### config.mk
export PLATFORM = ihp-sg13g2
export DESIGN_NAME = mem_arbiter
export DESIGN_NICKNAME = d
export VERILOG_FILES = /design/src/rtl/mem_arbiter.sv
export SDC_FILE = /design/constraint.sdc
export NUM_CORES = 1
export LEC_CHECK = 0
export BUFFER_PORTS_ARGS = -buffer_cell sg13g2_buf_2
export CAP_MARGIN = 20
export CORE_MARGIN = 35
export CORE_UTILIZATION = 55
export CTS_BUF_LIST = sg13g2_buf_16
export DETAILED_ROUTE_END_ITERATION = 6
export PLACE_DENSITY = 0.9
export REMOVE_ABC_BUFFERS = 1
export SLEW_MARGIN = 20
export SYNTH_ARGS = -nofsm -noshare
export SYNTH_HDL_FRONTEND = slang
export SYNTH_SLANG_ARGS = --single-unit
### constraint.sdc
create_clock -name clk -period 3.1 [get_ports clk]
set_input_delay 0.62 -clock clk [delete_from_list [all_inputs] [get_ports clk]]
set_output_delay 0.62 -clock clk [all_outputs]
set_load 0.1 [all_outputs]
### src/rtl/mem_arbiter.sv
// mem_arbiter: two-requester arbiter (instruction fetch, data load/store) in
// front of one shared single-port memory. Only one access is outstanding at a
// time. Data normally wins, but a fetch that keeps waiting is granted after
// MAX_STREAK consecutive data grants.
//
// Ports
//   clk, rst_n          clock, asynchronous active-low reset
//   if_req/if_addr      fetch request (held until if_done) and address
//   if_done/if_rdata    one-cycle fetch completion pulse and fetched word
//   d_req/d_we/d_addr/d_wdata  data request (held until d_done), 1 = store
//   d_done/d_rdata      one-cycle data completion pulse and load data
//   mem_req/mem_we/mem_addr/mem_wdata  memory request, stable while mem_req=1
//   mem_ready/mem_rdata memory completion strobe and read data
//   busy                high whenever the FSM is not idle
module mem_arbiter #(
  parameter int unsigned ADDR_W     = 32,
  parameter int unsigned DATA_W     = 32,
  parameter int unsigned MAX_STREAK = 3
) (
  input  logic              clk,
  input  logic              rst_n,
  input  logic              if_req,
  input  logic [ADDR_W-1:0] if_addr,
  output logic              if_done,
  output logic [DATA_W-1:0] if_rdata,
  input  logic              d_req,
  input  logic              d_we,
  input  logic [ADDR_W-1:0] d_addr,
  input  logic [DATA_W-1:0] d_wdata,
  output logic              d_done,
  output logic [DATA_W-1:0] d_rdata,
  output logic              mem_req,
  output logic              mem_we,
  output logic [ADDR_W-1:0] mem_addr,
  output logic [DATA_W-1:0] mem_wdata,
  input  logic              mem_ready,
  input  logic [DATA_W-1:0] mem_rdata,
  output logic              busy
);

  localparam int unsigned STREAK_W = 4;
  localparam logic [STREAK_W-1:0] STREAK_MAX = STREAK_W'(MAX_STREAK);

  typedef enum logic [1:0] {
    IDLE     = 2'd0,
    SERVE_IF = 2'd1,
    SERVE_D  = 2'd2
  } state_e;

  state_e              state_q,     state_d;
  logic                mem_req_q,   mem_req_d;
  logic                mem_we_q,    mem_we_d;
  logic [ADDR_W-1:0]   mem_addr_q,  mem_addr_d;
  logic [DATA_W-1:0]   mem_wdata_q, mem_wdata_d;
  logic                if_done_q,   if_done_d;
  logic                d_done_q,    d_done_d;
  logic [DATA_W-1:0]   if_rdata_q,  if_rdata_d;
  logic [DATA_W-1:0]   d_rdata_q,   d_rdata_d;
  logic [STREAK_W-1:0] streak_q,    streak_d;
  logic                busy_q,      busy_d;

  // A done cycle carries the finishing requester's stale request; no grant is
  // made in it, so that requester is masked and arbitration resumes next cycle.
  // This also lets a continuously held data requester build up its streak.
  logic arb_en;
  assign arb_en = !(if_done_q || d_done_q);

  // Next-state, arbitration and transaction bookkeeping
  always_comb begin
    state_d     = state_q;
    mem_req_d   = mem_req_q;
    mem_we_d    = mem_we_q;
    mem_addr_d  = mem_addr_q;
    mem_wdata_d = mem_wdata_q;
    if_done_d   = 1'b0;
    d_done_d    = 1'b0;
    if_rdata_d  = if_rdata_q;
    d_rdata_d   = d_rdata_q;
    streak_d    = streak_q;

    case (state_q)
      IDLE: begin
        if (arb_en) begin
          if (d_req && !(if_req && (streak_q == STREAK_MAX))) begin
            state_d     = SERVE_D;
            mem_req_d   = 1'b1;
            mem_we_d    = d_we;
            mem_addr_d  = d_addr;
            mem_wdata_d = d_wdata;
            // Streak only counts data grants that made a fetch wait
            if (!if_req) begin
              streak_d = '0;
            end else if (streak_q != STREAK_MAX) begin
              streak_d = streak_q + STREAK_W'(1);
            end
          end else if (if_req) begin
            state_d     = SERVE_IF;
            mem_req_d   = 1'b1;
            mem_we_d    = 1'b0;
            mem_addr_d  = if_addr;
            mem_wdata_d = '0;
            streak_d    = '0;
          end
        end
      end

      SERVE_IF: begin
        if (mem_ready) begin
          state_d    = IDLE;
          mem_req_d  = 1'b0;
          mem_we_d   = 1'b0;
          if_done_d  = 1'b1;
          if_rdata_d = mem_rdata;
        end
      end

      SERVE_D: begin
        if (mem_ready) begin
          state_d   = IDLE;
          mem_req_d = 1'b0;
          mem_we_d  = 1'b0;
          d_done_d  = 1'b1;
          // Stores complete without touching the load data register
          if (!mem_we_q) begin
            d_rdata_d = mem_rdata;
          end
        end
      end

      default: begin
        state_d   = IDLE;
        mem_req_d = 1'b0;
        mem_we_d  = 1'b0;
      end
    endcase

    busy_d = (state_d != IDLE);
  end

  // State and output registers; reset aborts any access without a done pulse
  always_ff @(posedge clk or negedge rst_n) begin
    if (!rst_n) begin
      state_q     <= IDLE;
      mem_req_q   <= 1'b0;
      mem_we_q    <= 1'b0;
      mem_addr_q  <= '0;
      mem_wdata_q <= '0;
      if_done_q   <= 1'b0;
      d_done_q    <= 1'b0;
      if_rdata_q  <= '0;
      d_rdata_q   <= '0;
      streak_q    <= '0;
      busy_q      <= 1'b0;
    end else begin
      state_q     <= state_d;
      mem_req_q   <= mem_req_d;
      mem_we_q    <= mem_we_d;
      mem_addr_q  <= mem_addr_d;
      mem_wdata_q <= mem_wdata_d;
      if_done_q   <= if_done_d;
      d_done_q    <= d_done_d;
      if_rdata_q  <= if_rdata_d;
      d_rdata_q   <= d_rdata_d;
      streak_q    <= streak_d;
      busy_q      <= busy_d;
    end
  end

  assign mem_req   = mem_req_q;
  assign mem_we    = mem_we_q;
  assign mem_addr  = mem_addr_q;
  assign mem_wdata = mem_wdata_q;
  assign if_done   = if_done_q;
  assign d_done    = d_done_q;
  assign if_rdata  = if_rdata_q;
  assign d_rdata   = d_rdata_q;
  assign busy      = busy_q;

endmodule

## After elaboration in Yosys (flattened, before gate mapping)

Index checks and enable logic that the tools add are counted.

| operators by class | value |
|---|---|
| add/sub/neg operators | 1 |
| $mul | 0 |
| divide/modulo/power cells | 0 |
| magnitude comparators | 0 |
| equality and inequality tests | 8 |
| shift-type cells | 0 |
| multiplexer cells | 25 |
| bitwise operators | 2 |
| reductions and logical operators | 13 |

Operators with widths:

| cell | count |
|---|---|
| 32-bit two-way mux | 4 |
| 4-bit two-way mux | 4 |
| 1-bit two-way mux | 10 |
| 3-bit AND reduction | 3 |
| 2-bit two-way mux | 4 |
| 4-bit by 1-bit adder with 4-bit output (second input constant) | 1 |
| 4-bit by 2-bit == test with 1-bit output (second input constant) | 1 |
| 4-bit by 2-bit inequality test with 1-bit output (second input constant) | 1 |
| 1-bit case mux with 2 select lines | 2 |
| 2-bit case mux with 2 select lines | 1 |
| 4-bit AND reduction | 1 |
| 2-bit nonzero test | 2 |
| 3-bit by 2-bit inequality test with 1-bit output (second input constant) | 1 |
| 3-bit inequality test (second input constant) | 1 |
| 2-bit by 1-bit == test with 1-bit output (second input constant) | 1 |
| 2-bit == test (second input constant) | 1 |
| 1-bit logical AND | 2 |
| 2-bit logical NOT | 1 |
| 2-bit by 1-bit inequality test with 1-bit output (second input constant) | 1 |
| 2-bit inequality test (second input constant) | 1 |
| 1-bit inverter | 2 |
| 2-bit AND reduction | 1 |
| 2-bit OR reduction | 1 |
| 1-bit logical NOT | 1 |
| 1-bit logical OR | 1 |

| storage, ports and cells | value |
|---|---|
| register bits after elaboration | 139 |
| latch bits | 0 |
| memory bits (writable) | 0 |
| ROM bits | 0 |
| input bits | 134 |
| output and inout bits | 133 |
| memories | 0 |

## Longest topological paths before layout

Gate-level depths: netlist of the first run.

| depth | value |
|---|---|
| depth after elaboration | 8 |
| gate-level depth with buffers | 8 |
| mapped depth without buffers | 4 |

## Worst setup path before layout of the first run

No wires, ideal clock.

| timing path | value |
|---|---|
| kind | input port to flip-flop |
| start | input mem_ready |
| end | register d_rdata_q[10] (netlist: d_rdata[10]) |
| library setup time | 126 ps |
| arrival | 1319 ps |
| slack | 1655 ps |
| stages on the path | 6 |
| path buffers | 3 |
| cell sequence | buf_1 > and2_1 > nor2b_1 > buf_2 > buf_8 > mux2_1 |

| between the ends | value |
|---|---|
| longest elaborated chain between the ends | 1 |

RTL lines:

| item | RTL line | text |
|---|---|---|
| start, declared | 36 | `input logic mem_ready,` |
| 3-bit AND reduction (no line) | n/a |  |
| end signal, assigned | 163 | `d_rdata_q <= d_rdata_d;` |
| end, declared | 58 | `logic [DATA_W-1:0] d_rdata_q, d_rdata_d;` |

Every way passes these cells.
A chain may end at the register's enable or synchronous reset.

## Final worst setup path of the first run

| timing path | value |
|---|---|
| start | input d_req |
| end | register mem_wdata_q[19] (netlist: mem_wdata[19]) |

| between the ends | value |
|---|---|
| longest elaborated chain between the ends | 3 |
| elaborated cells between the ends (all ways) | 4 |
| classes of those cells | 1 x mux; 3 x reduce/logical |

RTL lines:

| item | RTL line | text |
|---|---|---|
| start, declared | 26 | `input logic d_req,` |
| 1-bit logical AND (*) | 84 | `if (d_req && !(if_req && (streak_q == STREAK_MAX))) begin` |
| 2-bit nonzero test (no line) | n/a |  |
| 3-bit AND reduction (no line) | n/a |  |
| end signal, assigned | 159 | `mem_wdata_q <= mem_wdata_d;` |
| end, declared | 54 | `logic [DATA_W-1:0] mem_wdata_q, mem_wdata_d;` |

Mark *: on every way between the ends. The rest lies on a longest branch, timed or not.

==> results of run 1 <==
==> sequential cells by signal (all words and copies together) (netlist names) <==
register   count
mem_addr      32
d_rdata       32
streak_q       4
if_rdata      32
mem_we         1
if_done        1
busy           1
mem_req        1
mem_wdata     32
state_q        2
d_done         1
==> logic make-up (layout without fill, tap and decap cells) <==
group                  after synthesis  in the layout
AO/OA/AOI/OAI                      110            110
AND/OR/NAND/NOR                    157            157
flip-flops                         139            139
buffers and inverters              119            473
multiplexers                        96             96
==> synthesized netlist by cell type <==
library cell / n
buf_2: 7
nand2b_1: 1
a221oi_1: 32
nand3b_1: 1
and2_1: 34
buf_4: 6
buf_1: 23
mux2_1: 96
buf_8: 13
a22oi_1: 34
nor4_2: 1
nor3_1: 1
or2_1: 1
nor3_2: 1
nor2b_1: 4
inv_1: 70
o21ai_1: 39
nor2_1: 3
nand3_1: 2
nand4_1: 1
nand2_1: 105
dfrbpq_1: 139
or4_1: 1
a21o_1: 2
and4_1: 1
a21oi_1: 3
==> cell usage in the layout (no fill, tap or decap), types with 2 or more instances in the layout <==
cell type,Yosys,routed
buf_2,7,268
dfrbpq_1,139,139
nand2_1,105,105
mux2_1,96,96
inv_1,70,81
buf_1,23,75
buf_16,0,49
o21ai_1,39,39
and2_1,34,34
a22oi_1,34,34
a221oi_1,32,32
nor2b_1,4,4
a21oi_1,3,3
nor2_1,3,3
nand3_1,2,2
a21o_1,2,2
==> critical path: cells and delay by family <==
kind            cells  cell delay [ns]
buf+inv             5             0.85
compound gates      2             0.28
simple gates        1             0.11
==> cell type report <==
class | count | share of cell area
flip-flops and latches | 139 | 0.408
repair buffers | 343 | 0.178
multi-input cells | 363 | 0.254
clock buffers | 49 | 0.133
clock inverters | 11 | 0.00359
inverters | 70 | 0.0228
==> routing by layer <==
metal	track usage	up-vias
Metal1	-	2935
Metal4	0.00269	0
Metal3	0.160	164
Metal2	0.224	2748
Metal5	0	-
==> per-stage QoR <==
step	hold slack, ns	setup slack (ns)	instances
global placement	0.272	1.21	915
CTS	0.281	1.39	975
global route	0.293	1.31	975
floorplan	0.302	-0.370	572
detailed placement	0.275	1.13	915
finish	0.280	1.38	975
==> power by group through the flow <==
stage | logic (W) | registers [W] | clock network, W
after floorplan | 0.000961 | 0.00652 | 0
after global placement | 0.00462 | 0.00384 | 0
after detailed placement | 0.00467 | 0.00387 | 0
after CTS | 0.00472 | 0.00387 | 0.00311
after global routing | 0.00488 | 0.00394 | 0.00319
final | 0.00469 | 0.00387 | 0.00310
==> worst max-delay path by stage <==
| stage | to | slack (ns) | depth (start not counted) | startpoint |
|---|---|---|---|---|
| 2_1_floorplan | mem_we | -0.37 | 3 | if_req |
| 3_3_place_gp | mem_addr[19] | 1.21 | 7 | if_req |
| 3_5_place_dp | mem_wdata[24] | 1.13 | 8 | d_req |
| 4_1_cts | mem_wdata[24] | 1.39 | 8 | d_req |
| 5_1_grt | mem_addr[27] | 1.31 | 8 | d_req |
| 6_report | mem_wdata[19] | 1.38 | 8 | d_req |
==> run metrics, run 1 <==
Psw=approximately 0.0048 W; Power Dens Cells=699 nW/um^2; routed wl Metal3=16600 um; CP max stage cell=o21ai_1; total negative slack=0 ns; die width=about 220 um; Crit Path Class=in -> reg; count of final max-slew check failures=0; first-pass GRT wire length=between 40000 and 50000 um; Final #Nets=1100; Worst Max-Slew Pin Slew=about 0.45 ns; Gate power share=0.402; critical path peak fanout=8; FILL cells=786; final core occ=0.786; CTS H-tree depth=5; xor and xnor area share after synthesis=0; Flop pwr share=0.332; Min-Delay Endpoint=mem_wdata[3]; r2r setup slk=1.50 ns; Register Area=6810 sq um; Post-DRT Antenna Nets=0; origin of the critical flop-to-flop path=state_q[1]; critical path, cell by cell=buf_2 -> buf_1 -> o21ai_1 -> buf_1 -> buf_1 -> buf_1 -> nand2_1 -> o21ai_1; Die Height=around 220 um; Top Metal Used=Metal4; Starting Density=0.568; Metal2 Wirelength=17500 um; # Max-Cap Violations=0; Switching Fraction=0.409; CTS Buffer Depth=3; setup bufs post-CTS=0; share of cells above drive strength 1=0.327; routed length per instance=36.1 um; clock tree sinks=139; status=finished, violations left; Crit. End Element=register; synthesis-to-layout area growth=38.4%; Avg Cell Area, Syn=approximately 19 sq um; post-layout min period=1.72 ns; vias=5847; Pint=0.00689 W; number of diodes=0; vias in the first global route=6032; Metal4 WL=1120 um; hold-fix buffers at CTS=0; post-cts gate resize count=0; Data arrival, critical path=1.87 ns; number of remaining DRC errors=0; total die area=47600 sq um; Compound-Gate Fraction of Synth Area=0.103; core area=roughly 21000 sq um; # setup viols final=0; 1st-iter DRT viols=377; synthesized cell area=12100 sq um; area of the multi-input gates=4250 sq um; main combinational cell family by area after synthesis=multiplexers; reg2reg path depth=7; drt pass-1 iters=5; Tapcells=0; Reg clk slew, reported paths=0.02 ns; Worst Path Required=between 3 and 4 ns; leak pwr=455 nW; CTS tree=done; clock skew=around 0.018 ns; Final Hold Viols=0; Clk Latency, worst-skew pair=about 0.29 ns; r2r endpoint=mem_addr[22]; Buffers on Ports=266; top-area cell type share of the netlist area=0.565; CTS Buf Count=approximately 50; post-synthesis register bit count=approximately 140; max-fanout violation count=1; CP dominant cell by count=buf_1; gr ovfl total=0; Finished Cell Area=16700 sq um; Hold Crit Start=mem_wdata[3]; Rows=38; area leader, netlist=dfrbpq_1; hold crit path type=reg -> reg; gpl congestion=0.619; clock power share=0.266; YS warnings=1; Achievable Freq=581 MHz; largest vdd supply drop=0.00626 V; Final Power=0.0117 W; initial antenna violation count=0; Placed Area=14400 sq um; HPWL Detailed=roughly 27000 um; CP Launch Type=input pin; biggest cell delay along the critical path=0.22 ns; largest net degree at the start of global routing=17; simple-gate share of the synthesized area=0.105; sequential fraction of the synthesis area=0.565; Mapped Cells=621; root buffer cell=buf_16; All-Layer GR Usage=0.0949; unrepaired setup endpoints after global routing=no; failing checks=max-fanout violations; Yosys cell types=26; Max transition margin=0.819; hold depth=2; routed wire length=approximately 35000 um; ranking of synthesized cells by area=dfrbpq_1 56%, mux2_1 14%, nand2_1 6.3%; mux contribution to synthesized area=0.144; Via density=6.00; Final period util=0.555; I/O Pins=267
No activity file was read; power rests on OpenSTA's default activity.
==> run 2, diff against run 1 <==
Settings changed: ABC_AREA set to 1, CORE_UTILIZATION 55 to 49, PLACE_DENSITY 0.9 to 0.83.
Clock period 3.1 ns to 1.67 ns, I/O delays scaled along.
==> run metrics, run 2 <==
status=finished, violations left; failing checks=max-fanout violations; commonest non-fill, non-tap cell in the layout=buf_2; Psw=0.00850 W (+78%); total die area=48100 sq um (+1.1%); share of cells above drive strength 1=0.333 (+0.00548); clock power share=0.275 (+0.009); root buffer cell=buf_16; Clk Latency, worst-skew pair=0.28 ns (about the same); Yosys cell types=21 (-19%); Die Height=219 um (+0.53%); number of remaining DRC errors=0 (unchanged); synthesis-to-layout area growth=43.5%; Buffers on Ports=266 (unchanged); routed length per instance=31.8 um (-12%); count leader, synth=o21ai_1; leak pwr=510 nW (+12%); vias in the first global route=5251 (-13%); core area=21400 sq um (+0.65%); HPWL Detailed=25300 um (-7.5%); Main synth FF type=dfrbpq_1; placed cells=932 (+1.9%); All-Layer GR Usage=0.0828 (-0.0120); die width=219 um (+0.53%); CP Launch Type=register; count of final max-slew check failures=0 (unchanged); Post-DRT Antenna Nets=0 (unchanged); synthesized cell area=10900 sq um (-9.5%); number of diodes=0 (unchanged); # Max-Cap Violations=0 (unchanged); gpl congestion=0.580 (-6.3%); Crit. End Element=register; gr ovfl total=0 (unchanged); Power Dens Cells=1330 nW/um^2 (+90%); largest vdd supply drop=0.0167 V (+170%); Crit Path Class=reg -> reg; most frequent cells in the layout=270 x buf_2, 164 x o21ai_1, 141 x nand2_1, 139 x dfrbpq_1, 82 x inv_1; Flop pwr share=0.340 (+0.008); mux contribution to synthesized area=0 (-0.144); vias=5504 (-5.9%); post-layout min period=roughly 1.4 ns; Cell Count, Final, Fillers Out=992 (+1.7%); Switching Fraction=0.409 (-0.000577); xor and xnor area share after synthesis=0.00399 (+0.00399); r2r setup slk=0.32 ns (-1.18 ns); Worst Max-Slew Pin Slew=0.329 ns (-0.125 ns); Max transition margin=0.869 (+0.0497); hold-fix buffers at CTS=0 (unchanged); Final Hold Viols=0 (unchanged); Worst Path Required=1.81 ns (-1.44 ns); largest net degree at the start of global routing=17 (unchanged); critical path peak fanout=8 (unchanged); CTS Buffer Depth=3 (unchanged); hold crit path type=in -> reg; final worst slack=0.317 ns (-1.06 ns); Via density=5.55 (-7.5%); drt pass-1 iters=4 (-1); first-pass GRT wire length=43300 um (-13%); Hold WS=0.225 ns (-0.0550 ns); clock skew=0.0112 ns (-0.00697 ns); Critical Path Source=streak_q[2]; clock tree sinks=139 (unchanged); main combinational cell family by area after synthesis=simple AND/OR/NAND/NOR gates; CTS Buf Count=49 (unchanged); ranking of synthesized cells by area=dfrbpq_1 62%, o21ai_1 14%, nand2_1 9.4%; Tapcells=0 (unchanged); 1st-iter DRT viols=332 (-12%); max-fanout violation count=1 (unchanged); Final period util=0.810; unrepaired setup endpoints after global routing=no; CTS tree=done; routed wire length=31600 um (-10%); top-area cell type share of the netlist area=0.624 (+0.0593); Compound-Gate Fraction of Synth Area=0.138 (+0.0352); Rows=38 (unchanged); Avg Cell Area, Syn=17.7 sq um (-8.9%); post-synthesis register bit count=139 (unchanged); Gate power share=0.385 (-0.017); simple-gate share of the synthesized area=0.142 (+0.0373); Final #Nets=1117 (+1.5%); Synth top cells by count=164 x o21ai_1, 141 x nand2_1, 139 x dfrbpq_1, 71 x inv_1, 33 x nand2b_1; YS warnings=1 (unchanged); Reg clk slew, reported paths=0.02 ns (about the same); Achievable Freq=739 MHz; Hold Crit Start=d_wdata[23]; # setup viols final=0 (unchanged); CTS H-tree depth=5 (unchanged); FILL cells=911 (+16%); Starting Density=0.511 (-0.0574); Pint=0.0123 W (+79%); area leader, netlist=dfrbpq_1; I/O Pins=267 (unchanged); sequential fraction of the synthesis area=0.624 (+0.0593); setup bufs post-CTS=0 (unchanged); initial antenna violation count=0 (unchanged); origin of the critical flop-to-flop path=streak_q[2]; Mapped Cells=617 (-0.64%); post-cts gate resize count=0 (unchanged); Data arrival, critical path=1.49 ns (-0.38 ns); pre-CTS WS=0.163 ns (-0.964 ns)
## run 2: metal layers
layer	part of all wire	GRT usage	wire length (um)
Metal2	0.61	0.236	19200
Metal3	0.36	0.108	11300
Metal4	0.033	0.00179	1050
Metal5	0	0	0
## run 2: worst max-delay path, cell delays in order, from the launching register on
cell and delay, ns:
dfrbpq_1 0.21, inv_2 0.05, nor2b_2 0.09, nand2_2 0.04, nand2_2 0.10, inv_2 0.08
nand3_1 0.29, buf_1 0.23, o21ai_1 0.13
## run 2: final cells by class
type	count	area, sq um	share of cell area
clock buffers	49	2220	0.142
clock inverters	11	59.9	0.00382
inverters	73	401	0.0256
multi-input cells	368	3100	0.198
flip-flops and latches	139	6810	0.435
repair buffers	352	3070	0.196
## run 2: stage by stage
stage	instance area (sq um)	utilization	power, W	TNS [ns]
4_1_cts	15700	0.733	0.0209	0
3_3_place_gp	13400	0.626	0.0150	0
6_report	15700	0.733	0.0208	0
3_5_place_dp	13400	0.626	0.0151	0
5_1_grt	15700	0.733	0.0214	0
2_1_floorplan	10300	-	0.0130	-19.58
## run 2: power by group through the flow
| stage | Combinational (W) | Clock, W | Sequential, W |
|---|---|---|---|
| 6_report | 0.00801 | 0.00573 | 0.00707 |
| 5_1_grt | 0.00836 | 0.00590 | 0.00718 |
| 4_1_cts | 0.00806 | 0.00576 | 0.00708 |
| 3_5_place_dp | 0.00799 | 0 | 0.00709 |
| 3_3_place_gp | 0.00790 | 0 | 0.00706 |
| 2_1_floorplan | 0.00121 | 0 | 0.0118 |
## run 2: cell families after synthesis
family	after synthesis
buf+inv	110
simple gates	199
xor+xnor	3
compound gates	166
flops	139
## run 2: final timing paths
kind	to	cells past startpoint
worst min-delay path	mem_wdata[23]	3
min in group asynchronous	streak_q[0]	2
worst max register to register	mem_wdata[7]	8
worst min register to register	mem_addr[26]	2
max in group asynchronous	mem_addr[20]	3
worst max-delay path	mem_wdata[7]	8
==> run 3, diff against run 2 <==
Settings changed: CORE_UTILIZATION 49 to 45, PLACE_DENSITY 0.83 to 0.81.
Clock period 1.67 ns to 1.2 ns, I/O delays scaled along.
==> run metrics, run 3 (synthesis gave the netlist of run 2 again) <==
critical path peak fanout=7 (-1); vias=5611 (+1.9%); 1st-iter DRT viols=445 (+34%); count of final max-slew check failures=0 (unchanged); gr ovfl total=0 (unchanged); vias in the first global route=5443 (+3.7%); Die Height=226 um (+3.0%); most frequent cells in the layout=290 x buf_2, 164 x o21ai_1, 140 x nand2_1, 135 x dfrbpq_1, 82 x inv_1; Gate power share=0.392 (+0.007); Clk Latency, worst-skew pair=0.28 ns (about the same); synthesis-to-layout area growth=47.7%; Pint=0.0174 W (+42%); total die area=51000 sq um (+6.0%); routed wire length=32300 um (+2.2%); drt pass-1 iters=4 (unchanged); Rows=40 (+5.3%); number of remaining DRC errors=0 (unchanged); Final Hold Viols=0 (unchanged); root buffer cell=buf_16; clock tree sinks=139 (unchanged); largest vdd supply drop=0.0372 V (+120%); die width=226 um (+3.0%); clock skew=0.00603 ns (-0.00520 ns); placed cells=941 (+0.97%); Data arrival, critical path=1.28 ns (-0.21 ns); Crit Path Class=reg -> reg; clock power share=0.271 (-0.004); Starting Density=0.464 (-0.0465); largest net degree at the start of global routing=17 (unchanged); CTS tree=done; Power Dens Cells=1820 nW/um^2 (+37%); leak pwr=624 nW (+22%); commonest non-fill, non-tap cell in the layout=buf_2; Final #Nets=1129 (+1.1%); total negative slack=0 ns (unchanged); initial antenna violation count=0 (unchanged); final worst slack=0.0662 ns (-0.251 ns); share of cells above drive strength 1=0.375 (+0.0428); CTS Buf Count=49 (unchanged); HPWL Detailed=26000 um (+2.7%); Psw=0.0118 W (+39%); Final period util=0.945 (+0.135); CP Launch Type=register; routed length per instance=32.1 um (+0.96%); Via density=5.59 (+0.73%); CTS Buffer Depth=3 (unchanged); status=finished, violations left; All-Layer GR Usage=0.0796 (-0.00324); Flop pwr share=0.337 (-0.003); Worst Max-Slew Pin Slew=0.244 ns (-0.0855 ns); gpl congestion=0.565 (-2.6%); Achievable Freq=882 MHz (+19%); hold-fix buffers at CTS=0 (unchanged); post-layout min period=1.13 ns (-0.219 ns); Max transition margin=0.903 (+0.0341); Buffers on Ports=266 (unchanged); # Max-Cap Violations=0 (unchanged); Post-DRT Antenna Nets=0 (unchanged); hold crit path type=in -> reg; core area=23500 sq um (+10%); Worst Path Required=1.35 ns (-0.46 ns); I/O Pins=267 (unchanged); Reg clk slew, reported paths=0.02 ns (about the same); Switching Fraction=0.404 (-0.00467); Hold WS=0.133 ns (-0.0918 ns); Tapcells=0 (unchanged); Crit. End Element=register; number of diodes=0 (unchanged); max-fanout violation count=1 (unchanged); pre-CTS WS=-0.00883 ns (-0.172 ns); Cell Count, Final, Fillers Out=1004 (+1.2%); first-pass GRT wire length=44400 um (+2.6%); failing checks=max-fanout violations; CTS H-tree depth=5 (unchanged); # setup viols final=0 (unchanged)
## run 3: changes by cell type in the layout (fill, tap and decap cells not counted)
cell      change
buf_1        -30
buf_2        +20
buf_8        +18
buf_4         +4
dfrbpq_1      -4
dfrbpq_2      +4
nand2_1       -1
nand2_2       +1
## run 3: repair_timing
item | CTS | global route
setup buffers | 0 | 4
setup endpoints to repair | 0 | 44
resized for setup | 0 | 9
## run 3: routing by layer
| layer | global-route usage | vias to the layer above | wire length, um |
|---|---|---|---|
| Metal2 | 0.225 | 2586 | 18800 |
| Metal4 | 0.00243 | 2 | 1720 |
| Metal3 | 0.104 | 181 | 11700 |
| Metal1 | - | 2842 | - |
| Metal5 | 0 | - | 3 |
## run 3: power by group through the flow
stage               Clock, W  Combinational, W  Sequential [W]
finish               0.00792            0.0115         0.00988
global route         0.00820            0.0120          0.0100
CTS                  0.00796            0.0115         0.00987
detailed placement         0            0.0114         0.00988
global placement           0            0.0113         0.00984
floorplan                  0           0.00169          0.0164
## run 3: final cells by class
cell class,instances,area [sq um]
Clock buffer,49,2220
Clock inverter,11,59.9
Fill cell,1056,7400
Inverter,73,401
Multi-Input combinational cell,368,3100
Sequential cell,139,6820
Timing Repair Buffer,364,3510
## run 3: metrics by stage
step	utilization	power, W	cell area [sq um]
floorplan	-	0.0181	10300
global placement	0.585	0.0211	13800
detailed placement	0.586	0.0213	13800
CTS	0.683	0.0293	16100
global route	0.685	0.0302	16100
finish	0.685	0.0293	16100
## run 3: critical path, stage by stage, from the launching register on
cell and delay (ns):
dfrbpq_2 0.20, inv_2 0.03, nor2b_2 0.08, nand2_2 0.04, nand3_1 0.10, nand2_1 0.07
nand2_2 0.14, buf_2 0.14, buf_1 0.11, o21ai_1 0.10
## run 3: final timing paths
check                           slack [ns]         from  depth (start not counted)      endpoint
worst max-delay path                  0.07  streak_q[2]                          9  mem_addr[19]
worst min-delay path                  0.13   d_wdata[5]                          3  mem_wdata[5]
worst max register to register        0.07  streak_q[2]                          9  mem_addr[19]
worst min register to register        0.28  mem_addr[5]                          2   mem_addr[5]
max in group asynchronous             0.52        rst_n                          4  if_rdata[21]
min in group asynchronous             0.27        rst_n                          2   if_rdata[4]
